## config.mk

```make
export PLATFORM = ihp-sg13g2
export DESIGN_NAME = pipe_elastic_chain
export DESIGN_NICKNAME = d
export VERILOG_FILES = /design/src/rtl/pipe_elastic_chain.sv
export SDC_FILE = /design/constraint.sdc
export NUM_CORES = 1
export LEC_CHECK = 0
export BUFFER_PORTS_ARGS = -buffer_cell sg13g2_buf_2
export CORE_MARGIN = 20
export CORE_UTILIZATION = 57
export DETAILED_ROUTE_END_ITERATION = 16
export GPL_ROUTABILITY_DRIVEN = 0
export PLACE_DENSITY = 0.92
export SYNTH_ARGS = -nofsm -noshare
export SYNTH_HDL_FRONTEND = slang
export SYNTH_SLANG_ARGS = --single-unit
export TNS_END_PERCENT = 100
```

## constraint.sdc

```tcl
create_clock -name clock -period 1.5 [get_ports clock]
set_input_delay 0.15 -clock clock [delete_from_list [all_inputs] [get_ports clock]]
set_output_delay 0.15 -clock clock [all_outputs]
set_load 0.02 [all_outputs]
```

## src/rtl/pipe_elastic_chain.sv

```systemverilog
// Elastic chain of DEPTH payload registers with valid/ready backpressure,
// bubble collapse, per-stage kill and saturating stall/kill statistics.
module pipe_elastic_chain #(
    parameter int WIDTH = 32,
    parameter int DEPTH = 4,
    parameter int CNT_W = 16
) (
    input  logic                       clock,
    input  logic                       reset,
    input  logic                       in_valid,
    input  logic [WIDTH-1:0]           in_data,
    output logic                       in_ready,
    output logic                       out_valid,
    output logic [WIDTH-1:0]           out_data,
    input  logic                       out_ready,
    input  logic [DEPTH-1:0]           kill,
    output logic [$clog2(DEPTH+1)-1:0] occupancy,
    output logic [CNT_W-1:0]           stall_cnt,
    output logic [CNT_W-1:0]           kill_cnt
);

    localparam int OCC_W = $clog2(DEPTH+1);
    localparam int SUM_W = CNT_W + 5;

    logic [DEPTH-1:0] v;
    logic [DEPTH-1:0] v_next;
    logic [DEPTH-1:0] live;
    logic [DEPTH-1:0] src_valid;
    logic [DEPTH:0]   rdy;
    logic [WIDTH-1:0] data      [DEPTH];
    logic [WIDTH-1:0] data_next [DEPTH];
    logic [WIDTH-1:0] src_data  [DEPTH];
    logic [OCC_W-1:0] occ_next;
    logic [4:0]       kill_hits;
    logic [SUM_W-1:0] kill_sum;
    logic [CNT_W-1:0] kill_next;
    logic [CNT_W-1:0] stall_next;
    logic             stall_now;

    assign live = v & ~kill;

    // A stage is ready when it is empty/killed or everything below it moves.
    always_comb begin : ready_chain
        logic r;
        r          = out_ready;
        rdy[DEPTH] = out_ready;
        for (int i = DEPTH - 1; i >= 0; i--) begin
            r      = !live[i] || r;
            rdy[i] = r;
        end
    end

    always_comb begin
        src_valid[0] = in_valid;
        src_data[0]  = in_data;
        for (int i = 1; i < DEPTH; i++) begin
            src_valid[i] = live[i-1];
            src_data[i]  = data[i-1];
        end
    end

    // Refill wins over drain, so a killed stage can take its upstream entry.
    always_comb begin
        for (int i = 0; i < DEPTH; i++) begin
            v_next[i]    = v[i];
            data_next[i] = data[i];
            if (src_valid[i] && rdy[i]) begin
                v_next[i]    = 1'b1;
                data_next[i] = src_data[i];
            end else if ((live[i] && rdy[i+1]) || kill[i]) begin
                v_next[i] = 1'b0;
            end
        end
    end

    always_comb begin
        occ_next  = '0;
        kill_hits = '0;
        for (int i = 0; i < DEPTH; i++) begin
            occ_next  = occ_next + OCC_W'(v_next[i]);
            kill_hits = kill_hits + 5'(v[i] & kill[i]);
        end
        kill_sum   = SUM_W'(kill_cnt) + SUM_W'(kill_hits);
        kill_next  = (kill_sum > SUM_W'({CNT_W{1'b1}})) ? {CNT_W{1'b1}} : kill_sum[CNT_W-1:0];
        stall_now  = live[DEPTH-1] && !out_ready;
        stall_next = (stall_now && (stall_cnt != {CNT_W{1'b1}})) ? stall_cnt + CNT_W'(1) : stall_cnt;
    end

    always_ff @(posedge clock) begin
        if (reset) begin
            v         <= '0;
            occupancy <= '0;
            stall_cnt <= '0;
            kill_cnt  <= '0;
            for (int i = 0; i < DEPTH; i++) begin
                data[i] <= '0;
            end
        end else begin
            v         <= v_next;
            occupancy <= occ_next;
            stall_cnt <= stall_next;
            kill_cnt  <= kill_next;
            for (int i = 0; i < DEPTH; i++) begin
                data[i] <= data_next[i];
            end
        end
    end

    assign in_ready  = rdy[0];
    assign out_valid = live[DEPTH-1];
    assign out_data  = data[DEPTH-1];

endmodule

```

Word-level counts from Yosys, hierarchy flattened:

Memory sizes are Yosys's and may differ from the RTL's.
Cells that the tools add are included.
W data, S select, Z words.

* $add $sub $neg: 8
* bitwise operators: 10
* muxes and demuxes: 20
* reductions and logical operators: 20
* div/mod/pow operators: 0
* order comparisons: 1
* multiply operators: 0
* equality and inequality tests: 1
* shifts and indexed selects: 0

Operator list (count)
* $mux W32: 8
* $add A16 B4 Y17: 1
* $gt A17 B16 Y1 const B: 1
* $add A16 B1 Y16 const B: 1
* $mux W16: 1
* $ne A16 B16 Y1 const B: 1
* $mux W1: 11
* $logic_or A1 B1 Y1: 8
* $logic_and A1 B1 Y1: 7
* $add A2 B1 Y3: 2
* $logic_not A1 Y1: 5
* $add A1 B1 Y2: 2
* $add A3 B1 Y4: 1
* $and A1 B1 Y1: 4
* $and A4 B4 Y4: 1
* $not A4 Y4: 1
* $or A1 B1 Y1: 4
* $add A3 B1 Y3: 1

* memory bits (writable): 128
* output and inout port bits: 69
* logic and storage cells: 65
* input port bits: 40
* latch bits: 0
* register bits: 39
* memories: 1
* memory bits (read-only): 0

Memory list
* data: words 4, bits a word 32, rd ports 4, clocked after memory_dff 0, wr ports 4, RTL line 30 `logic [WIDTH-1:0] data [DEPTH];`

Logic depth before layout (Yosys ltp):

Gate-level depths: netlist of run 1.

* word-level depth: 13
* gate-level depth with buffers: 10
* depth with buffers taken out: 7

Least setup slack after synthesis of run 1:

Ideal clock, no wire load.

* kind: reg-to-reg
* start: register v[3]
* end: register kill_cnt[11]
* arrival time: 1.196 ns
* buffers on the path: 2
* stages on the path, launching flop included: 9
* setup time: 0.138 ns
* setup slack: 0.166 ns
* required time: 1.362 ns
* clock period less this slack: 1.334 ns
* cell sequence: dfrbpq_1 nand4_1 buf_4 a21oi_2 a221oi_1 a221oi_1 buf_4 nand4_1 a221oi_1

* longest elaborated chain between the ends: 5

RTL lines
* start: declaration: RTL line 25 `logic [DEPTH-1:0] v;`
* start signal: assignment: RTL line 99 `v <= v_next;`
* $and A1 B1 Y1 (*): RTL line 81 `kill_hits = kill_hits + 5'(v[i] & kill[i]);`
* $add A3 B1 Y4 (*): RTL line 81
* $add A16 B4 Y17 (*): RTL line 83 `kill_sum = SUM_W'(kill_cnt) + SUM_W'(kill_hits);`
* $gt A17 B16 Y1: RTL line 84 `kill_next = (kill_sum > SUM_W'({CNT_W{1'b1}})) ? {CNT_W{1'b1}} : kill_sum[CNT_W-1:0];`
* $mux W16 (*): RTL line 84
* end signal: assignment: RTL line 102 `kill_cnt <= kill_next;`
* end: declaration: RTL line 19 `output logic [CNT_W-1:0] kill_cnt`

Mark *: on every way between the ends. The rest lies on a longest branch, timed or not.
A chain may end at the register's enable or synchronous reset.

Worst setup path in the final report of run 1:

* start: register v[3]
* end: register kill_cnt[15]

The elaborated chain is that of the path after synthesis.

==> results of run 1 <==
cell usage after synthesis:
cell	number
buf_2	11
nand3b_1	1
buf_8	1
buf_1	75
and2_1	5
inv_1	12
nor2b_1	7
nand2b_1	7
nand3_1	11
nand2_1	276
nand2_2	1
mux2_1	3
a21o_1	3
nor3_1	10
a21oi_2	2
xnor2_1	10
a221oi_1	7
nor2_1	29
and2_2	1
nand4_1	11
dfrbpq_1	167
and4_1	4
and3_1	7
a21oi_1	149
buf_4	3
tiehi	1
nor4_2	1
nor3_2	4
a22oi_1	2
nor4_1	2
o21ai_1	13
xor2_1	9
layout make-up:
class / count / area, sq um
clock inverter: 7 / 38.1
inverter: 12 / 65.3
sequential: 167 / 8180
tie: 167 / 1210
timing repair buffer: 230 / 2290
multi-input combinational: 575 / 5000
clock buffer: 49 / 1500
fill: 933 / 5300
flip-flops by register name, summed over array words and instances, names as in the netlist:
register,flops
stall_cnt,16
kill_cnt,16
v,4
occupancy,3
data,128
worst max-delay path by stage:
stage                     startpoint            to  slack, ps
after global routing            v[3]  kill_cnt[15]        -50
final                           v[3]  kill_cnt[15]         30
after global placement       kill[3]   kill_cnt[6]         60
after floorplan                 v[3]  kill_cnt[11]        170
after CTS                       v[3]  kill_cnt[11]          7
after detailed placement     kill[3]  kill_cnt[11]          6
critical path: stages, from the launching register on:
cell	delay (ps)
dfrbpq_1	220
nand4_1	120
buf_2	130
a21oi_2	80
a221oi_1	100
a221oi_1	220
buf_4	180
buf_2	90
nand4_1	110
a21oi_1	90
where the power goes:
part           switching, W  internal, W  total [W]
Sequential        0.0000226      0.00611    0.00613
Clock               0.00144      0.00317    0.00461
Combinational      0.000201     0.000139   0.000340
what timing repair did:
item                                    in CTS  in global routing
endpoints found under the hold margin       34                  0
gates resized for setup                      0                 10
endpoints found under the setup margin       0                 68
hold buffers                                33                  0
setup buffers                                0                  7
cell families (layout without fill, tap and decap cells):
group                  count (synthesis)  after routing
buffers and inverters                102            298
multiplexers                           3              3
AO/OA/AOI/OAI                        176            176
AND/OR/NAND/NOR                      377            377
flip-flops                           167            167
other                                  1            167
XOR/XNOR                              19             19
routing by layer:
layer   share of wire  routed length (um)
Metal2           0.56               14500
Metal5        0.00015                   4
Metal4          0.040                1040
Metal3           0.40               10500
through the flow:
stage          hold WS [ps]  total power [W]  cells  setup TNS (ps)   util
2_1_floorplan           256          0.00634   1011               0      -
3_3_place_gp            277          0.00644   1112               0  0.684
3_5_place_dp            281          0.00645   1112               0  0.684
4_1_cts                16.1           0.0111   1201               0  0.772
5_1_grt                28.0           0.0114   1207            -330  0.775
6_report               36.1           0.0111   1207               0  0.775
==> run_results.csv, run 1 <==
group,metric,value,unit
run_status,status,"finished, violations left",
run_status,violations,"max-fanout violations",
synthesis,synth_compound_area_frac,0.119,
timing,slew_violations,0,
synthesis,synth_top_cell_by_area,"dfrbpq_1",
cts,path_clk_slew,30,ps
timing,hold_viol_final,0,
worst_setup_path,r2r_cells,9,
synthesis,synth-xor-area-share,0.0198,
cells_and_area,drive_gt1_frac,0.160,
grt,grt_util_metal4,0.00310,
power_and_ir_drop,vdd_ir_drop_max,8.87,mV
grt,grt_pass1_vias,6539,
cts,clock_latency,370,ps
hold_path,hold_path.class,"input pin to register",
die,rows,40,
grt,grt_max_degree,17,
hold_path,hold_path_depth,3,
grt,use_metal3,0.131,
grt,grt_overflow,0,
worst_setup_path,worstSetupPathType,"register to register",
timing,clock.fmax,678,MHz
synthesis,synth_top_area_frac,0.587,
synthesis,yosys-mux-area-fraction,0.00390,
place,dpl.hpwl,18800,um
cts,cts_sinks,167,
synthesis,yosysSeqAreaShare,0.587,
route,drc,0,
route,drt_pass1_iterations,5,
die,initial_core_util,0.591,
die,pin_count,109,
worst_setup_path,arrival,1720,ps
route,viasPerCell,5.37,
place,dpl-instance-area,0.0161,sq mm
cells_and_area,final_common_cell,"nand2_1",
timing,skew,10.7,ps
synthesis,synth_seq_cells,167,
grt,grt_antenna_before_repair,0,
cts,cts_root_buf,"buf_8",
timing,period_share,0.983,
timing,drv_fanout,1,
cells_and_area,syn_to_final_growth,31.2,%
worst_setup_path,r2r_slack,30,ps
cells_and_area,design_area,0.0183,sq mm
route,first_iter_violations,302,
worst_setup_path,rr_endpoint,"kill_cnt[15]",
synthesis,syn_inst,845,
die,taps,0,
grt,track_usage,0.0922,
die,die_w,196,um
grt,metal2_usage,0.249,
worst_setup_path,startpoint_type,"register",
die,core_area,0.0236,sq mm
die,die_h,196,um
timing,max_slew.worst_pin.slew,298,ps
synthesis,synth.avg_cell_area,16.5,sq um
synthesis,yosys_warnings,1,
timing,fin_ws,25.4,ps
place,dpl_worst_slack,5.68,ps
synthesis,synth_simple_gate_area_frac,0.214,
worst_setup_path,required,1740,ps
cts,cts-buffers-inserted,49,
synthesis,synth_comb_area_leader,"simple AND/OR/NAND/NOR gates",
grt,grt_pass1_wl,41700,um
cts,clockBufferDepth,3,
cells_and_area,fin_nets,1242,
synthesis,synth_area_leaders,"dfrbpq_1, nand2_1, a21oi_1, buf_1, nor2_1",
hold_path,holdPathEnd,"occupancy[0]",
job,maxCapViolCount,0,
timing,setup_viol,0,
cells_and_area,antenna_cells,0,
worst_setup_path,worstReg2RegStart,"v[3]",
cells_and_area,layout_common_cells,"nand2_1, tiehi, dfrbpq_1",
synthesis,synth_cell_types,32,
route,wirelength,26000,um
power_and_ir_drop,cellLeakagePower,465,nW
synthesis,synth_area,0.0139,sq mm
timing,relSlewSlack,0.881,
cts,tritoncts,"built",
worst_setup_path,cp_max_fo,8,
place,io_buffers,108,
route,wl_per_cell,21.5,um
worst_setup_path,crit_path_end_kind,"register",
grt,busiest_layer,"Metal2",
power_and_ir_drop,power_density,606,mW/mm^2
cts,cts-htree-levels,5,
route,via_count,6483,
die,dieArea,0.0386,sq mm
hold_path,hold_start,"in_valid",
route,antenna_left,0,
timing,layout_min_cycle_time,1470,ps
Note: power is estimated with default switching activity, not from simulation.
==> run 2, diff against run 1 <==
--- a/config.mk
+++ b/config.mk
@@ -5,11 +5,14 @@
 export SDC_FILE = /design/constraint.sdc
 export NUM_CORES = 1
 export LEC_CHECK = 0
+export ABC_AREA = 1
 export BUFFER_PORTS_ARGS = -buffer_cell sg13g2_buf_2
+export CAP_MARGIN = 20
 export CORE_MARGIN = 20
 export CORE_UTILIZATION = 57
 export DETAILED_ROUTE_END_ITERATION = 16
 export GPL_ROUTABILITY_DRIVEN = 0
+export MAX_ROUTING_LAYER = Metal4
 export PLACE_DENSITY = 0.92
 export SYNTH_ARGS = -nofsm -noshare
 export SYNTH_HDL_FRONTEND = slang
==> run_results.csv, run 2 <==
group,metric,value,unit
place,dp_cells,1129,
synthesis,synth_seq_cells,167,
cts,cts_sinks,167,
cells_and_area,syn_to_final_growth,42.5,%
timing,hold_viol_final,0,
worst_setup_path,cp_max_fo,5,
timing,period_share,1.40,
worst_setup_path,cp_top_family,"simple AND/OR/NAND/NOR gates",
die,pin_count,109,
timing,skew,8.27,ps
route,metal3_length,12900,um
cts,path_clk_slew,30,ps
synthesis,synth_ff_type,"dfrbpq_1",
cts,cts-htree-levels,5,
synthesis,synth_top_cell_by_area,"dfrbpq_1",
synthesis,yosys-top-cells-count,"dfrbpq_1, inv_1, a21oi_1",
run_status,status,"finished, violations left",
worst_setup_path,required,1730,ps
die,die_w,194,um
cells_and_area,largest_reg_flops,128,
route,viasPerCell,5.75,
cells_and_area,antenna_cells,0,
worst_setup_path,crit_path_end_kind,"register",
worst_setup_path,startpoint_type,"register",
timing,clock.fmax,475,MHz
route,wirelength,33700,um
die,rows,39,
timing,final.setup.tns,-17720,ps
grt,grt_overflow,0,
worst_setup_path,slowest_stage,"dfrbpq_2",
timing,setup_viol,35,
timing,hold-worst-slack,26.7,ps
grt,grt_max_degree,17,
power_and_ir_drop,power_density,599,mW/mm^2
synthesis,synth_most_common_cell,"dfrbpq_1",
cells_and_area,layout_common_cells,"tiehi, dfrbpq_1, inv_1",
cells_and_area,final_common_cell,"tiehi",
power_and_ir_drop,vdd_ir_drop_max,9.37,mV
route,dr_wl_metal4,2420,um
route,route.layer.metal2.wl,18500,um
synthesis,syn_inst,808,
place,dpl-instance-area,0.0162,sq mm
cts,cts_root_buf,"buf_8",
cts,clockBufferDepth,3,
grt,grt_pass1_vias,6919,
place,io_buffers,108,
timing,layout_min_cycle_time,2110,ps
cells_and_area,regMostFlops,"data",
die,die_h,194,um
die,core_area,0.0226,sq mm
timing,slew_violations,0,
worst_setup_path,crit_chain,"nand2_2 > nor2_2 > nand3_1 > nor3_2 > nand3_1 > nor2b_1 > nand3_1 > nand2b_1 > nor2b_1 > nand2_1 > o21ai_1 > buf_8 > nor3_2 > and2_2 > and2_2 > nor3_2",
route,first_iter_violations,624,
run_status,violations,"max-fanout violations, negative setup slack",
die,initial_core_util,0.595,
grt,track_usage,0.151,
place,dpl.hpwl,18500,um
synthesis,synth_area_leaders,"dfrbpq_1, a21oi_1, o21ai_1, inv_1, buf_1",
synthesis,synth_top_area_frac,0.609,
route,via_count,7304,
timing,fin_ws,-607,ps
worst_setup_path,worstSetupPathType,"register to register",
worst_setup_path,critPathBufInv,1,
cells_and_area,top_regs,"data x128, kill_cnt x16, stall_cnt x16",
grt,grt_pass1_wl,46700,um
synthesis,yosysSeqAreaShare,0.609,
cells_and_area,layoutNonFillerInstCount,1271,
cts,tritoncts,"built",
cells_and_area,design_area,0.0192,sq mm
die,taps,0,
timing,drv_fanout,1,
route,antenna_left,0,
power_and_ir_drop,cellLeakagePower,397,nW
synthesis,yosys_warnings,1,
synthesis,synth_cell_types,24,
timing,relSlewSlack,0.841,
cts,clock_latency,370,ps
route,drc,0,
synthesis,synth.avg_cell_area,16.6,sq um
route,drt_pass1_iterations,5,
cells_and_area,fin_nets,1304,
grt,grt_antenna_before_repair,0,
worst_setup_path,arrival,2340,ps
job,maxCapViolCount,0,
hold_path,hold_path.class,"input pin to register",
cells_and_area,drive_gt1_frac,0.220,
die,dieArea,0.0375,sq mm
timing,rsz0062_at_grt,"true",
route,wl_per_cell,26.5,um
worst_setup_path,slowest_delay,190,ps
synthesis,synth_area,0.0134,sq mm
timing,max_slew.worst_pin.slew,398,ps
power_and_ir_drop,total_power,0.0115,W
cts,cts-buffers-inserted,49,
==> run 2: per-layer routing <==
metal,global-route usage,share of wire,up-vias
Metal5,-,0,-
Metal4,0.00779,0.072,0
Metal3,0.150,0.38,350
Metal2,0.295,0.55,3487
Metal1,-,-,3467
==> run 2: final timing paths <==
kind,start,endpoint,slack (ps),cells past startpoint
setup / recovery,stall_cnt[1],stall_cnt[4],-610,16
hold / removal,in_data[28],data[0][28],30,3
setup reg to reg,stall_cnt[1],stall_cnt[4],-610,16
hold reg to reg,data[0][100],data[0][100],280,2
==> run 2: kinds of logic after synthesis <==
group                     synth area share
other                             0.000540
xor gates and xnor gates            0.0162
AOI/OAI and AO/OA                    0.200
DFF                                  0.609
and+or+nand+nor                     0.0663
buffers and inverters                0.108
==> run 2: report_power, final <==
part	switching [W]	internal, W
clock	0.00155	0.00319
combinational	0.000304	0.000186
sequential	0.0000564	0.00619
total	0.00191	0.00956
==> run 2: per-stage QoR <==
stage,utilization,worst slack [ps]
2_1_floorplan,-,-482
3_3_place_gp,0.718,-280
3_5_place_dp,0.718,-408
4_1_cts,0.830,-333
5_1_grt,0.849,-739
6_report,0.849,-607
==> run 2: area by class of cell <==
class                   instances  area (sq um)
fillers                       689          3420
inverters                     151           840
tie cells                     167          1210
clock buffers                  51          1520
flip-flops and latches        167          8190
repair buffers                320          3280
multi-input cells             408          4070
clock inverters                 7          38.1
==> run 2: what timing repair did <==
item | in CTS | in global routing
endpoints found under the hold margin | 31 | 2
setup buffers | 43 | 21
pin swaps | 18 | 31
endpoints found under the setup margin | 32 | 54
hold buffers | 28 | 2
gates resized for setup | 35 | 49
==> run 2: worst register-to-register path: cells and delay by family, from the launching register on <==
family	cells	stage delay (ps)
buffers and inverters	1	140
AND/OR/NAND/NOR	14	1470
AO/OA/AOI/OAI	1	160
flip-flops	1	190
==> run 3, diff against run 2 <==
--- a/config.mk
+++ b/config.mk
@@ -7,11 +7,11 @@
 export LEC_CHECK = 0
 export ABC_AREA = 1
 export BUFFER_PORTS_ARGS = -buffer_cell sg13g2_buf_2
-export CAP_MARGIN = 20
+export CAP_MARGIN = 40
+export CORE_ASPECT_RATIO = 0.5
 export CORE_MARGIN = 20
 export CORE_UTILIZATION = 57
 export DETAILED_ROUTE_END_ITERATION = 16
-export GPL_ROUTABILITY_DRIVEN = 0
 export MAX_ROUTING_LAYER = Metal4
 export PLACE_DENSITY = 0.92
 export SYNTH_ARGS = -nofsm -noshare
==> run_results.csv, run 3 (synthesis gave the netlist of run 2 again) <==
group,metric,value,unit
cells_and_area,nFillCells,705,
route,via_count,7706,
die,taps,0,
worst_setup_path,cp_top_family,"simple AND/OR/NAND/NOR gates",
grt,track_usage,0.170,
worst_setup_path,slowest_stage,"dfrbpq_2",
place,dpl_worst_slack,-460,ps
cells_and_area,final_common_cell,"tiehi",
run_status,violations,"max-fanout violations, negative setup slack",
timing,max_slew.worst_pin.slew,266,ps
power_and_ir_drop,vdd_ir_drop_max,16.9,mV
hold_path,hold_start,"in_data[5]",
timing,hold_viol_final,0,
timing,drv_fanout,1,
worst_setup_path,rr_endpoint,"stall_cnt[8]",
route,first_iter_violations,1014,
grt,grt_overflow,0,
place,io_buffers,108,
hold_path,hold_path.class,"input pin to register",
die,core_area,0.0230,sq mm
cells_and_area,seq_area,0.00819,sq mm
cells_and_area,fin_nets,1292,
cells_and_area,regMostFlops,"data",
power_and_ir_drop,cellLeakagePower,442,nW
route,dr_wl_metal4,4510,um
cts,clockBufferDepth,3,
hold_path,holdPathEnd,"data[0][5]",
route,drc,0,
worst_setup_path,arrival,2240,ps
die,die_w,257,um
worst_setup_path,r2r_cells,19,
grt,grt_pass1_vias,7362,
route,drt_pass1_iterations,5,
cells_and_area,drive_gt1_frac,0.214,
place,dpl.hpwl,20400,um
worst_setup_path,worstReg2RegStart,"stall_cnt[1]",
cts,cts_sinks,167,
timing,setup_viol,32,
route,route.layer.metal2.wl,19300,um
route,viasPerCell,6.13,
worst_setup_path,slowest_delay,190,ps
worst_setup_path,critPathBufInv,4,
timing,rsz0062_at_grt,"true",
cts,clock_latency,370,ps
die,dieArea,0.0382,sq mm
worst_setup_path,required,1740,ps
route,wl_per_cell,29.7,um
cts,tritoncts,"built",
power_and_ir_drop,power_density,614,mW/mm^2
grt,grt_pass1_wl,53600,um
run_status,status,"finished, violations left",
worst_setup_path,startpoint_type,"register",
cells_and_area,layout_common_cells,"tiehi, dfrbpq_1, inv_1",
timing,fin_ws,-502,ps
cells_and_area,antenna_cells,0,
route,wirelength,37400,um
job,maxCapViolCount,0,
cts,path_clk_slew,30,ps
worst_setup_path,cp_max_fo,3,
timing,slew_violations,0,
worst_setup_path,r2r_slack,-500,ps
cts,cts_root_buf,"buf_8",
route,antenna_left,0,
route,routed.top_layer,"Metal4",
hold_path,hold_path_depth,3,
cells_and_area,multiInputGateArea,0.00405,sq mm
die,die_h,149,um
timing,period_share,1.33,
die,pin_count,109,
cells_and_area,syn_to_final_growth,39.6,%
die,initial_core_util,0.585,
worst_setup_path,crit_chain,"nand2_2 > nor2_2 > nand3_1 > nor3_2 > nand3_1 > nor2b_1 > nand3_1 > nand2b_2 > nor2b_2 > nand2_1 > o21ai_1 > buf_4 > buf_8 > buf_16 > inv_8 > nand2_2 > nor2b_2 > nor2_2 > nor3_2",
worst_setup_path,crit_path_end_kind,"register",
cells_and_area,top_regs,"data x128, kill_cnt x16, stall_cnt x16",
cts,cts-buffers-inserted,49,
cts,cts-htree-levels,5,
place,place_congestion,0.631,
grt,grt_antenna_before_repair,0,
worst_setup_path,worstSetupPathType,"register to register",
route,metal3_length,13500,um
timing,clock.fmax,500,MHz
timing,final.setup.tns,-12800,ps
grt,grt_max_degree,17,
die,rows,28,
cells_and_area,largest_reg_flops,128,
timing,layout_min_cycle_time,2000,ps
worst_setup_path,crit_top_cell,"nand3_1",
timing,relSlewSlack,0.894,
timing,skew,7.35,ps
## run 3: cell count changes in the layout (fill, tap and decap cells not counted), sizes merged
cell / delta
buf: -4
dlygate4sd3: -9
## run 3: cell type report
type                            count  share of cell area
Clock buffer                       50              0.0806
Clock inverter                      7             0.00203
Inverter                          151              0.0447
Multi-Input combinational cell    408               0.216
Sequential cell                   167               0.437
Tie cell                          167              0.0646
Timing Repair Buffer              308               0.156
## run 3: per-layer routing
layer   up-vias  track usage
Metal1     3443            -
Metal2     3668        0.343
Metal3      595        0.157
Metal4        0       0.0153
Metal5        -            -
## run 3: worst max path at each step
stage            startpoint           end  slack [ps]  cells past startpoint
5_1_grt        stall_cnt[1]  stall_cnt[8]        -600                     19
4_1_cts                v[0]  kill_cnt[12]        -330                     15
3_5_place_dp        kill[0]   kill_cnt[2]        -460                     16
3_3_place_gp        kill[0]  kill_cnt[11]        -270                     16
2_1_floorplan   kill_cnt[0]  kill_cnt[11]        -480                     15
6_report       stall_cnt[1]  stall_cnt[8]        -500                     19
## run 3: timing repair
action / 4_1_cts / 5_1_grt
setup endpoints to repair: 30 / 75
hold endpoints to repair: 20 / 1
setup buffers: 54 / 18
pin swaps: 16 / 25
resized for setup: 34 / 39
hold buffers: 20 / 1
## run 3: per-stage QoR
stage	hold WS (ps)	utilization	instances	total power, W	instance area (sq um)
2_1_floorplan	264	-	974	0.00649	14700
3_3_place_gp	275	0.698	1125	0.00661	16000
3_5_place_dp	279	0.698	1125	0.00664	16000
4_1_cts	2.17	0.805	1252	0.0114	18500
5_1_grt	16.8	0.817	1258	0.0117	18800
6_report	18.6	0.817	1258	0.0115	18800
## run 3: tightest hold or removal path, stage by stage
cell     delay, ps
buf_2           60
o21ai_1        100
a21oi_1         40
## run 3: power breakdown
part	internal, W	switching, W
clock	0.00319	0.00162
combinational	0.000154	0.000318
sequential	0.00618	0.0000601
